### config.mk
export PLATFORM = asap7
export DESIGN_NAME = id_ex_stage
export DESIGN_NICKNAME = d
export VERILOG_FILES = /design/src/rtl/id_ex_stage.sv
export SDC_FILE = /design/constraint.sdc
export NUM_CORES = 1
export LEC_CHECK = 0
export ABC_AREA = 1
export BUFFER_PORTS_ARGS = -buffer_cell BUFx2_ASAP7_75t_R
export CORE_MARGIN = 2
export CORE_UTILIZATION = 35
export CORNER = TC
export CTS_BUF_LIST = BUFx8_ASAP7_75t_R
export DETAILED_ROUTE_END_ITERATION = 8
export PLACE_DENSITY = 0.67
export SYNTH_ARGS = -nofsm -noshare
export SYNTH_HDL_FRONTEND = slang
export SYNTH_SLANG_ARGS = --single-unit
### constraint.sdc
# times in ps, capacitances in fF
create_clock -name clk -period 430 [get_ports clk]
set_input_delay 64.5 -clock clk [delete_from_list [all_inputs] [get_ports clk]]
set_output_delay 64.5 -clock clk [all_outputs]
set_load 2 [all_outputs]
### src/rtl/id_ex_stage.sv
// ID/EX pipeline register built as a 2-entry skid buffer. The main entry drives the ALU.
// InReady is decoded from registered state only, so OutReady has no combinational path to it.
module id_ex_stage #(
    parameter int DATA_W = 32
) (
    input  logic              clk,
    input  logic              rst_n,
    input  logic              InValid,
    output logic              InReady,
    input  logic [DATA_W-1:0] InSrcA,
    input  logic [DATA_W-1:0] InSrcB,
    input  logic [2:0]        InALUControl,
    input  logic [4:0]        InRd,
    input  logic              InRegWrite,
    input  logic              Flush,
    output logic              OutValid,
    input  logic              OutReady,
    output logic [DATA_W-1:0] SrcA,
    output logic [DATA_W-1:0] SrcB,
    output logic [2:0]        ALUControl,
    output logic [4:0]        Rd,
    output logic              RegWrite
);

    typedef enum logic [1:0] {EMPTY, ONE, FULL} state_t;

    typedef struct packed {
        logic [DATA_W-1:0] src_a;
        logic [DATA_W-1:0] src_b;
        logic [2:0]        alu_ctl;
        logic [4:0]        rd;
        logic              reg_write;
    } bundle_t;

    state_t  state, state_nxt;
    bundle_t main_q, main_nxt;
    bundle_t skid_q, skid_nxt;
    bundle_t in_bundle;
    logic    acc, rel;

    assign in_bundle = '{src_a: InSrcA, src_b: InSrcB, alu_ctl: InALUControl,
                         rd: InRd, reg_write: InRegWrite};

    assign InReady  = (state != FULL);
    assign OutValid = (state != EMPTY);
    assign acc      = InValid & InReady;
    assign rel      = OutValid & OutReady;

    always_comb begin
        state_nxt = state;
        main_nxt  = main_q;
        skid_nxt  = skid_q;
        case (state)
            EMPTY: begin
                if (acc) begin
                    state_nxt = ONE;
                    main_nxt  = in_bundle;
                end
            end
            ONE: begin
                if (acc && rel) begin
                    main_nxt = in_bundle;
                end else if (acc) begin
                    state_nxt = FULL;
                    skid_nxt  = in_bundle;
                end else if (rel) begin
                    state_nxt = EMPTY;
                end
            end
            FULL: begin
                if (rel) begin
                    state_nxt = ONE;
                    main_nxt  = skid_q;
                end
            end
            default: state_nxt = EMPTY;
        endcase
        // Flush wins over any accept/release; payload contents are don't-care once EMPTY
        if (Flush) state_nxt = EMPTY;
    end

    always_ff @(posedge clk or negedge rst_n) begin
        if (!rst_n) begin
            state  <= EMPTY;
            main_q <= '0;
            skid_q <= '0;
        end else begin
            state  <= state_nxt;
            main_q <= main_nxt;
            skid_q <= skid_nxt;
        end
    end

    assign SrcA       = main_q.src_a;
    assign SrcB       = main_q.src_b;
    assign ALUControl = main_q.alu_ctl;
    assign Rd         = main_q.rd;
    // A stale main entry must never cause a register-file write
    assign RegWrite   = main_q.reg_write & OutValid;

endmodule
; ---- After elaboration in Yosys (flattened, before gate mapping)
; Index checks and enable logic that the tools add are counted.
[word_totals]
romBits = 0
latch_bits = 0
mem_count = 0
ff_bits = 148
out_inout_bits = 75
ramBits = 0
[classes]
magnitude_cmp = 0
mux = 11
add_sub_neg = 0
n_mul = 0
n_reduce_logical = 7
eq_ne = 10
n_div = 0
shift = 0
n_bitwise = 4
[ops]
columns = cell, count
row1 = two-way mux 73 bit, 3
row2 = case mux 73 bit (3 select lines), 1
row3 = two-way mux 2 bit, 6
row4 = != test 3 bit (second input constant), 3
row5 = != test 2 bit (second input constant), 4
row6 = AND reduction 4 bit, 2
row7 = case mux 2 bit (3 select lines), 1
row8 = != test 4 bit (second input constant), 1
row9 = bitwise AND 1 bit, 3
row10 = AND reduction 3 bit, 1
row11 = nonzero test 3 bit, 1
row12 = equality test 2 x 1 -> 1 bit (second input constant), 1
row13 = equality test 2 bit (second input constant), 1
row14 = zero test 2 bit, 1
row15 = nonzero test 2 bit, 1
row16 = logical AND 1 bit, 1
row17 = inverter 1 bit, 1

; ---- Logic depth before layout (Yosys ltp)
; Gate-level depths: netlist (run 1).
[depth]
depth_word = 7
mapped_depth = 7
mapped_depth_nobuf = 5

; ---- Least setup slack after synthesis (run 1)
; No wires, ideal clock.
[synth_path]
path_kind = register to register
startpoint = reg state[1]
endpoint = reg skid_q[44] (netlist bit)
t_required_ps = 405.9
arrival_time_ps = 235.4
slack_ps = 170.5
path_buffers = 2
stages_incl_launch_ff = 7
period_less_slack_ps = 259.5
setup_time_ps = 24.1
cell_sequence = DFFASRHQNx1 NAND2x2 OR3x1 BUFx4f BUFx4f NOR2x1 AOI21x1
[synth_via]
elab_chain_cells = 5
word_cells_on_any_way = 8
cone_classes = eq/ne (2) / bitwise (3) / reduce/logical (3)
[synth_lines]
columns = element, line_no
row1 = start: declaration, 35  ; state_t state, state_nxt;
row2 = start signal: assignment, 88  ; state <= state_nxt;
row3 = != test 2 bit or nonzero test 2 bit (tied branches), "44, 45"
row4 = "bitwise AND 1 bit, on equally long branches", "46, 47"
row5 = logical AND 1 bit, 61  ; if (acc && rel) begin
row6 = inverter 1 bit (no source line), --
row7 = AND reduction 3 bit (no source line) *, --
row8 = end signal: assignment, 90  ; skid_q <= skid_nxt;
row9 = end: declaration, 37  ; bundle_t skid_q, skid_nxt;
; Every way passes the cells marked *; elsewhere a longest branch is shown, timed or not.
; A chain may end at the register's enable or synchronous reset.

; ---- Final worst setup path (run 1)
[layout_path]
startpoint = reg state[1]
endpoint = out InReady
[layout_via]
elab_chain_cells = 1
[layout_lines]
columns = element, line_no
row1 = != test 2 bit, 44  ; assign InReady = (state != FULL);
row2 = end: declaration, 9  ; output logic InReady,
; No other way between the ends.

==> results.json, run 1 <==
{
  "synth.cells.most_frequent": "196 x OAI21x1, 172 x INVx1, 148 x DFFASRHQNx1",
  "syn_avg_cell_area_um2": 0.1359,
  "fill_cells": 1747,
  "worst_setup_path_start_kind": "register",
  "critical_path_class": "reg -> out",
  "ys_types": 21,
  "cts_setup_buffers": 0,
  "final_nets": 1196,
  "globalplace.congestion": 0.5217,
  "grt_pass1_vias": 7272,
  "vias": 7700,
  "period_needed_ps": 393.2,
  "synth.most_common_cell": "OAI21x1",
  "cts_max_level": 4,
  "cts_tree": "done",
  "drt-wirelength-per-cell_um": 1.915,
  "setup_viol": 0,
  "seqPwrFrac_pct": 42.8,
  "firstDrtPassIters": 4,
  "internal_power_mw": 0.8116,
  "p_leak_nw": 86.57,
  "power_switching_mw": 0.4487,
  "synth_comb_area_leader": "compound AO/OA/AOI/OAI gates",
  "synth_seq_cells": 148,
  "numCtsBuffers": 17,
  "fin_skew_ps": 4.775,
  "synth-compound-area-share_pct": 26.75,
  "clock_path_buffers": 2,
  "yosysTopAreaCell": "DFFASRHQNx1",
  "worst_pin_slew_ps": 241.7,
  "regArea_um2": 56.10,
  "hold_viol_final": 0,
  "p_comb_share_pct": 32.0,
  "synthAdderAreaFrac_pct": 0,
  "peakVddDrop_mv": 2.152,
  "dp_hpwl_um": 1735,
  "yosysSeqAreaShare_pct": 45.22,
  "gr-total-overflow": 0,
  "grt_pass1_wl_um": 3874,
  "synth_simple_gate_area_share_pct": 11.75,
  "drcViolationCount": 0,
  "area_growth_pct": 12.29,
  "grt_max_degree": 79,
  "critPathCaptureType": "primary output",
  "finalSetupTns_ps": 0,
  "fin_total_pwr_mw": 1.260,
  "ant_nets": 0,
  "multi_input_area_um2": 47.78,
  "die_x_um": 22.83,
  "power_frac_clock_pct": 25.3,
  "synth-xor-area-share_pct": 0,
  "ys_warn_count": 1,
  "port_buffers": 152,
  "worstPathRequired_ps": 366,
  "diodes": 0,
  "slew_viol_final": 0,
  "cp.arrival_ps": 329,
  "vias_per_cell": 6.073,
  "fmax_ghz": 2.543,
  "status": "finished clean",
  "dieArea_um2": 521.1,
  "min_path_type": "in -> async",
  "p_sw_share_pct": 35.60,
  "yosysTopAreaCellShare_pct": 45.22,
  "synth_area_um2": 124.1,
  "cts_hold_repair.buffers": 0,
  "relSlewSlack_pct": 24.46,
  "layout-drive-gt1-share_pct": 20.35,
  "coreArea_um2": 349.1,
  "period_share_pct": 91.44,
  "routed_wirelength_um": 2428,
  "rsz0062_at_grt": "false",
  "ioPinCount": 153,
  "async_reset_ff_share_pct": 100.0,
  "path_max_fanout": 35,
  "clockRootBuffer": "BUFx8",
  "synthTopCellsByArea": "DFFASRHQNx1 45%, OAI21x1 18%, INVx1 6.1%",
  "core.rowCount": 69,
  "power_per_cell_area_nw_per_um2": 9047,
  "drt_iter0_drc": 147,
  "maxCapViolCount": 0,
  "cts_resized": 0,
  "initial_core_util_pct": 35.54,
  "grt_usage_pct": 5.781,
  "synthCells": 913,
  "clock_latency_ps": 65,
  "dieHeight_um": 22.83,
  "ys.flop_type": "DFFASRHQNx1",
  "cts.sinks": 148,
  "clk_pin_slew_ps": 17
}
worst max-delay path, stage by stage, from the launching register on:
cell and delay (ps):
DFFASRHQNx1 91, INVx2 29, NAND2x2 42, BUFx6f 38, BUFx2 39
power by group through the flow:
| stage | registers [mW] | clock network (mW) | logic (mW) |
|---|---|---|---|
| after floorplan | 0.543 | 0 | 0.369 |
| after global placement | 0.547 | 0 | 0.405 |
| after detailed placement | 0.548 | 0 | 0.409 |
| after CTS | 0.540 | 0.327 | 0.410 |
| after global routing | 0.545 | 0.339 | 0.432 |
| final | 0.539 | 0.318 | 0.403 |
stage by stage:
stage               cell area [um2]  utilization (%)  setup slack, ps  std cells  hold slack (ps)
global route                  139.3            39.91            20.43       1268            9.668
finish                        139.3            39.91            36.79       1268            14.01
detailed placement            135.1            38.69            100.2       1237            57.74
CTS                           139.3            39.91            38.45       1268            15.12
floorplan                     130.5                -            170.5       1060            43.34
global placement              135.1            38.69            102.9       1237            57.05
worst paths after layout:
| kind | cells past startpoint | end | startpoint | slack [ps] |
|---|---|---|---|---|
| setup / recovery | 4 | InReady | state[1] | 37 |
| max in group asynchronous | 2 | Rd[4] | rst_n | 260 |
| hold / removal | 1 | SrcA[16] | rst_n | 14 |
| min in group clk | 3 | skid_q[14] | InSrcB[5] | 20 |
| setup reg to reg | 6 | SrcB[8] | state[1] | 78 |
| hold reg to reg | 1 | skid_q[61] | skid_q[61] | 57 |
layout by cell type (no fill, tap or decap), drive strengths merged:
| master | Yosys | layout |
|---|---|---|
| NOR2 | 76 | 76 |
| TIEHI | 1 | 148 |
| DFFASRHQN | 148 | 148 |
| AO21 | 49 | 49 |
| OR3 | 1 | 1 |
| OAI21 | 196 | 196 |
| NAND3 | 2 | 2 |
| OR5 | 1 | 1 |
| OA21 | 26 | 26 |
| BUF | 129 | 188 |
| NAND2 | 79 | 79 |
| AND2 | 3 | 3 |
| INV | 173 | 184 |
| AOI21 | 29 | 29 |
area by class of cell:
type,instances,area share [%]
Tie cell,148,4.647
Timing Repair Buffer,168,9.398
Tap cell,138,2.889
Clock inverter,11,0.5442
Inverter,173,5.442
Multi-Input combinational cell,462,34.30
Sequential cell,148,40.27
Clock buffer,20,2.512
routing by layer:
| metal | GRT usage [%] | wire length, um | vias to the layer above |
|---|---|---|---|
| M7 | 0 | 0 | - |
| M6 | 0 | 0 | 2 |
| M5 | 2.507 | 132 | 2 |
| M4 | 2.739 | 238 | 114 |
| M3 | 11.27 | 1153 | 337 |
| M2 | 11.85 | 904 | 4231 |
| M1 | - | - | 3014 |
kinds of logic after synthesis:
| logic type | after synthesis |
|---|---|
| AO/OA/AOI/OAI | 300 |
| other | 1 |
| flip-flops | 148 |
| buffers and inverters | 302 |
| AND/OR/NAND/NOR | 162 |
flip-flops by register name, indices dropped and copies added (netlist names):
| name | flops |
|---|---|
| SrcA | 32 |
| SrcB | 32 |
| Rd | 5 |
| ALUControl | 3 |
| skid_q | 73 |
| main_q | 1 |
| state | 2 |
No activity file was read; power rests on OpenSTA's default activity.
==> inputs of run 2 (changes only) <==
--- a/config.mk
+++ b/config.mk
@@ -10,9 +10,9 @@
 export CORE_MARGIN = 2
 export CORE_UTILIZATION = 35
 export CORNER = TC
-export CTS_BUF_LIST = BUFx8_ASAP7_75t_R
+export CTS_BUF_LIST = BUFx4_ASAP7_75t_R BUFx8_ASAP7_75t_R BUFx16f_ASAP7_75t_R
 export DETAILED_ROUTE_END_ITERATION = 8
-export PLACE_DENSITY = 0.67
+export PLACE_DENSITY = 0.59
 export SYNTH_ARGS = -nofsm -noshare
 export SYNTH_HDL_FRONTEND = slang
 export SYNTH_SLANG_ARGS = --single-unit
==> run 2 against run 1 <==
  * The flow now finishes with violations (hold timing)
  * Die area unchanged
  * Total power increased by 15%
  * Maximum frequency increased by 3.4%
  * Sequential power about the same
  * Cell area increased by 10%
  * Combinational power increased by 6.5%
  * Via count increased by 8.6%
  * Non-clock buffer count increased by 153
  * Final cell count increased by 12%
  * Clock power increased by 53%
  * Critical endpoint unchanged
  * Largest cell class unchanged
  * Largest power group unchanged
==> results.json, run 2 (synthesized netlist as in run 1, its figures left out) <==
{
  "status": "finished, violations left",
  "violations": "hold timing",
  "globalplace.congestion": 0.5318,
  "crit_path_max_incr_delay_ps": 80,
  "worstPathRequired_ps": 366,
  "worst_setup_path_start_kind": "register",
  "stdcell_count": 1422,
  "largest_reg_flops": 73,
  "initial_core_util_pct": 35.54,
  "coreArea_um2": 349.1,
  "min_path_type": "in -> async",
  "clockRootBuffer": "BUFx4",
  "routed-wl-m4_um": 200,
  "die_x_um": 22.83,
  "clk_pin_slew_ps": 14,
  "cp.arrival_ps": 316,
  "clock_path_buffers": 2,
  "port_buffers": 152,
  "grt_max_degree": 122,
  "grt_pass1_wl_um": 4124,
  "rsz0062_at_grt": "false",
  "path_max_fanout": 121,
  "cts.sinks": 148,
  "core.rowCount": 69,
  "m2_length_um": 973,
  "gr-total-overflow": 0,
  "peakVddDrop_mv": 3.352,
  "critPathCaptureType": "primary output",
  "wl_m3_um": 1263,
  "cts_tree": "done",
  "clock_latency_ps": 107,
  "final_util_pct": 43.95,
  "routed_wirelength_um": 2546,
  "critical_path_class": "reg -> out",
  "period_needed_ps": 380.1,
  "cp_cell_sequence": "NAND2x2, BUFx24, BUFx12f",
  "finalSetupTns_ps": 0,
  "worst_pin_slew_ps": 200.9,
  "numCtsBuffers": 17,
  "ant_nets": 0,
  "final_cell_mix": "302 x BUFx2, 196 x OAI21x1, 172 x INVx1",
  "drt_iter0_drc": 114,
  "dieHeight_um": 22.83,
  "maxCapViolCount": 0,
  "diodes": 0,
  "ioPinCount": 153,
  "drcViolationCount": 0,
  "relSlewSlack_pct": 37.22,
  "final_nets": 1349,
  "slew_viol_final": 0,
  "final_common_cell": "BUFx2",
  "regMostFlops": "skid_q",
  "area_growth_pct": 23.67,
  "crit_slowest_cell": "DFFASRHQNx1",
  "dp.cells": 1235,
  "grt_pass1_vias": 7965,
  "fin_total_pwr_mw": 1.453,
  "setup_viol": 0,
  "holdWs_ps": -3.720,
  "fin_skew_ps": 6.460,
  "p_leak_nw": 103.2,
  "placed_area_um2": 135.0,
  "dp_hpwl_um": 1694,
  "final_cell_area_um2": 153.4,
  "layout-drive-gt1-share_pct": 30.14,
  "drt-wirelength-per-cell_um": 1.790,
  "firstDrtPassIters": 2,
  "power_per_cell_area_nw_per_um2": 9472,
  "cts_max_level": 4,
  "dieArea_um2": 521.1,
  "fmax_ghz": 2.631,
  "period_share_pct": 88.40,
  "grt_usage_pct": 6.080,
  "vias": 8359,
  "fill_cells": 1830,
  "hold_viol_final": 3,
  "vias_per_cell": 5.878
}
[run 2: metrics by stage]
stage | setup WS (ps) | hold slack (ps)
after floorplan | 170.5 | 43.34
after global placement | 91.67 | 56.97
after detailed placement | 90.86 | 57.55
after CTS | 1.059 | 0.1146
after global routing | 21.37 | 1.915
final | 49.89 | -3.720
[run 2: report_power, final]
group          internal [mW]  switching [mW]
sequential             0.499          0.0400
combinational          0.167           0.262
clock                  0.295           0.190
[run 2: worst paths after layout]
path	depth (start not counted)	from	slack, ps	endpoint
worst max-delay path	3	state[0]	50	InReady
min in group clk	5	InValid	11	state[1]
worst max register to register	6	state[0]	108	SrcA[5]
worst min-delay path	2	rst_n	-4	SrcB[2]
max in group asynchronous	3	rst_n	286	SrcA[19]
worst min register to register	1	skid_q[51]	56	skid_q[51]
[run 2: worst max-delay path, delay by kind of cell (launching register included)]
kind,cells,cell delay (ps)
DFF,1,80
buffers and inverters,2,77
and+or+nand+nor,1,30
[run 2: timing repair]
action	in CTS	in global routing
resized for setup	2	5
hold buffers	151	1
pin swaps	0	1
setup buffers	0	3
endpoints found under the setup margin	1	1
hold endpoints to repair	211	1
[run 2: cell type report]
cell class                 count  area [um2]  area share [%]
tap                          138       4.024           2.623
clock buffer                  20       5.686           3.706
clock inverter                12      0.9769          0.6367
timing repair buffer         321       24.80           16.16
multi-input combinational    462       47.78           31.14
inverter                     173       7.582           4.942
tie                          148       6.474           4.219
sequential                   148       56.10           36.57
[run 2: routing by layer]
layer,track usage (%),part of all wire (%)
M7,0,0
M3,12.14,50
M4,2.307,7.9
M2,13.01,38
M6,0,0
M5,2.235,4.3
==> inputs of run 3 (changes only) <==
--- a/config.mk
+++ b/config.mk
@@ -12,7 +12,10 @@
 export CORNER = TC
 export CTS_BUF_LIST = BUFx4_ASAP7_75t_R BUFx8_ASAP7_75t_R BUFx16f_ASAP7_75t_R
 export DETAILED_ROUTE_END_ITERATION = 8
+export GPL_TIMING_DRIVEN = 0
 export PLACE_DENSITY = 0.59
+export REMOVE_ABC_BUFFERS = 1
+export SKIP_LAST_GASP = 1
 export SYNTH_ARGS = -nofsm -noshare
 export SYNTH_HDL_FRONTEND = slang
 export SYNTH_SLANG_ARGS = --single-unit
==> run 3 against run 2 <==
  * The flow now finishes without violations
  * Routed wire length shrank 0.55%
  * Critical path type is now reg -> reg
  * Cell area grew 3.1%
  * Register-to-register slack lost 98 ps
  * Total power grew 0.73%
  * Core utilization grew 1.3 points
  * Largest cell class unchanged
==> results.json, run 3 (synthesized netlist as in run 1, its figures left out) <==
{
  "worst_setup_path_start_kind": "register",
  "port_buffers": 152,
  "ant_nets": 0,
  "dieArea_um2": 521.1,
  "core.rowCount": 69,
  "ioPinCount": 153,
  "clockRootBuffer": "BUFx4",
  "grt_usage_pct": 6.066,
  "crit_slowest_cell": "DFFASRHQNx1",
  "worst_pin_slew_ps": 205.8,
  "final_common_cell": "BUFx2",
  "regMostFlops": "skid_q",
  "drcViolationCount": 0,
  "clock_latency_ps": 108,
  "area_growth_pct": 27.44,
  "period_share_pct": 97.73,
  "fill_cells": 1798,
  "clk_pin_slew_ps": 15,
  "fin_total_pwr_mw": 1.464,
  "r2r-start": "state[1]",
  "drt-wirelength-per-cell_um": 1.763,
  "path_max_fanout": 13,
  "final_nets": 1363,
  "p_leak_nw": 114.3,
  "vias": 8435,
  "layout-drive-gt1-share_pct": 30.89,
  "slew_viol_final": 0,
  "period_needed_ps": 420.2,
  "coreArea_um2": 349.1,
  "dp_worst_setup_slack_ps": -28.03,
  "cp.arrival_ps": 507,
  "crit_path_start": "state[1]",
  "fmax_ghz": 2.380,
  "rsz0062_at_grt": "false",
  "die_x_um": 22.83,
  "numCtsBuffers": 17,
  "final_cell_mix": "304 x BUFx2, 196 x OAI21x1, 172 x INVx1",
  "path_buf_inv": 6,
  "cts.sinks": 148,
  "worstPathRequired_ps": 517,
  "drt_iter0_drc": 80,
  "cts_max_level": 4,
  "globalplace.congestion": 0.5296,
  "placed_area_um2": 139.9,
  "firstDrtPassIters": 4,
  "min_path_type": "in -> async",
  "cts_tree": "done",
  "dp.cells": 1248,
  "diodes": 0,
  "cp_cell_sequence": "NAND2x2, OR3x2, BUFx6f, BUFx6f, BUFx10, BUFx6f, BUFx10, BUFx10, NOR2x1, AOI21x1",
  "setup_viol": 0,
  "power_per_cell_area_nw_per_um2": 9259,
  "crit_path_max_incr_delay_ps": 91,
  "status": "finished clean",
  "relSlewSlack_pct": 35.68,
  "dp_hpwl_um": 1795,
  "setup_ws_ps": 9.779,
  "grt_max_degree": 75,
  "critPathCaptureType": "register",
  "grt_pass1_vias": 7939,
  "gr-total-overflow": 0,
  "vias_per_cell": 5.874,
  "crit_family": "buffers and inverters",
  "clock_path_buffers": 2,
  "stdcell_count": 1436,
  "peakVddDrop_mv": 3.220,
  "routed_wirelength_um": 2532,
  "critical_path_class": "reg -> reg",
  "hold_viol_final": 0,
  "initial_core_util_pct": 35.54,
  "grt_pass1_wl_um": 4134,
  "maxCapViolCount": 0,
  "final_cell_area_um2": 158.1,
  "largest_reg_flops": 73,
  "fin_skew_ps": 6.658,
  "dieHeight_um": 22.83
}
run 3: worst min-delay path: stages:
cell and delay (ps):
BUFx2 13, BUFx2 16, BUFx5 23, BUFx24 27
run 3: per-stage QoR:
stage | utilization [%] | hold slack (ps) | setup TNS [ps]
after detailed placement | 40.09 | 57.54 | -436.0
after global placement | 38.11 | 56.96 | -74297
after CTS | 45.22 | 4.844 | 0
after floorplan | - | 43.34 | -52599
after global routing | 45.29 | 4.411 | 0
final | 45.29 | 8.775 | 0
run 3: area by class of cell:
class	instances	area [um2]	area share, %
clock buffers	19	5.584	3.532
clock inverters	13	1.006	0.6363
inverters	173	7.582	4.795
multi-input cells	463	47.97	30.34
flip-flops and latches	148	56.10	35.48
well taps	138	4.024	2.545
tie cells	148	6.474	4.094
repair buffers	334	29.36	18.57
run 3: final timing paths:
path	end	depth (start not counted)	slack, ps
max reg2reg	skid_q[50]	10	10
min in group clk	skid_q[19]	5	10
max	skid_q[50]	10	10
min reg2reg	skid_q[37]	1	56
max in group asynchronous	skid_q[53]	4	347
min	skid_q[45]	4	9
run 3: what timing repair did:
action / 4_1_cts / 5_1_grt
setup buffers: 0 / 2
resized for setup: 3 / 0
endpoints found under the hold margin: 178 / 0
setup endpoints to repair: 49 / 2
hold buffers: 153 / 0
gates cloned: 1 / 0
pin swaps: 1 / 0
run 3: report_power, final:
| part | switching [mW] | internal [mW] |
|---|---|---|
| Combinational | 0.264 | 0.180 |
| Sequential | 0.0398 | 0.499 |
| Clock | 0.190 | 0.291 |
| Total | 0.494 | 0.970 |
run 3: per-layer routing:
layer	up-vias	track usage [%]	share of wire (%)	wire [um]
M1	3350	-	-	-
M2	4660	13.35	41	1027
M3	319	11.76	48	1209
M4	106	2.527	7.6	193
M5	0	2.054	4.0	101
M6	0	0	0	0
M7	-	0	0	0
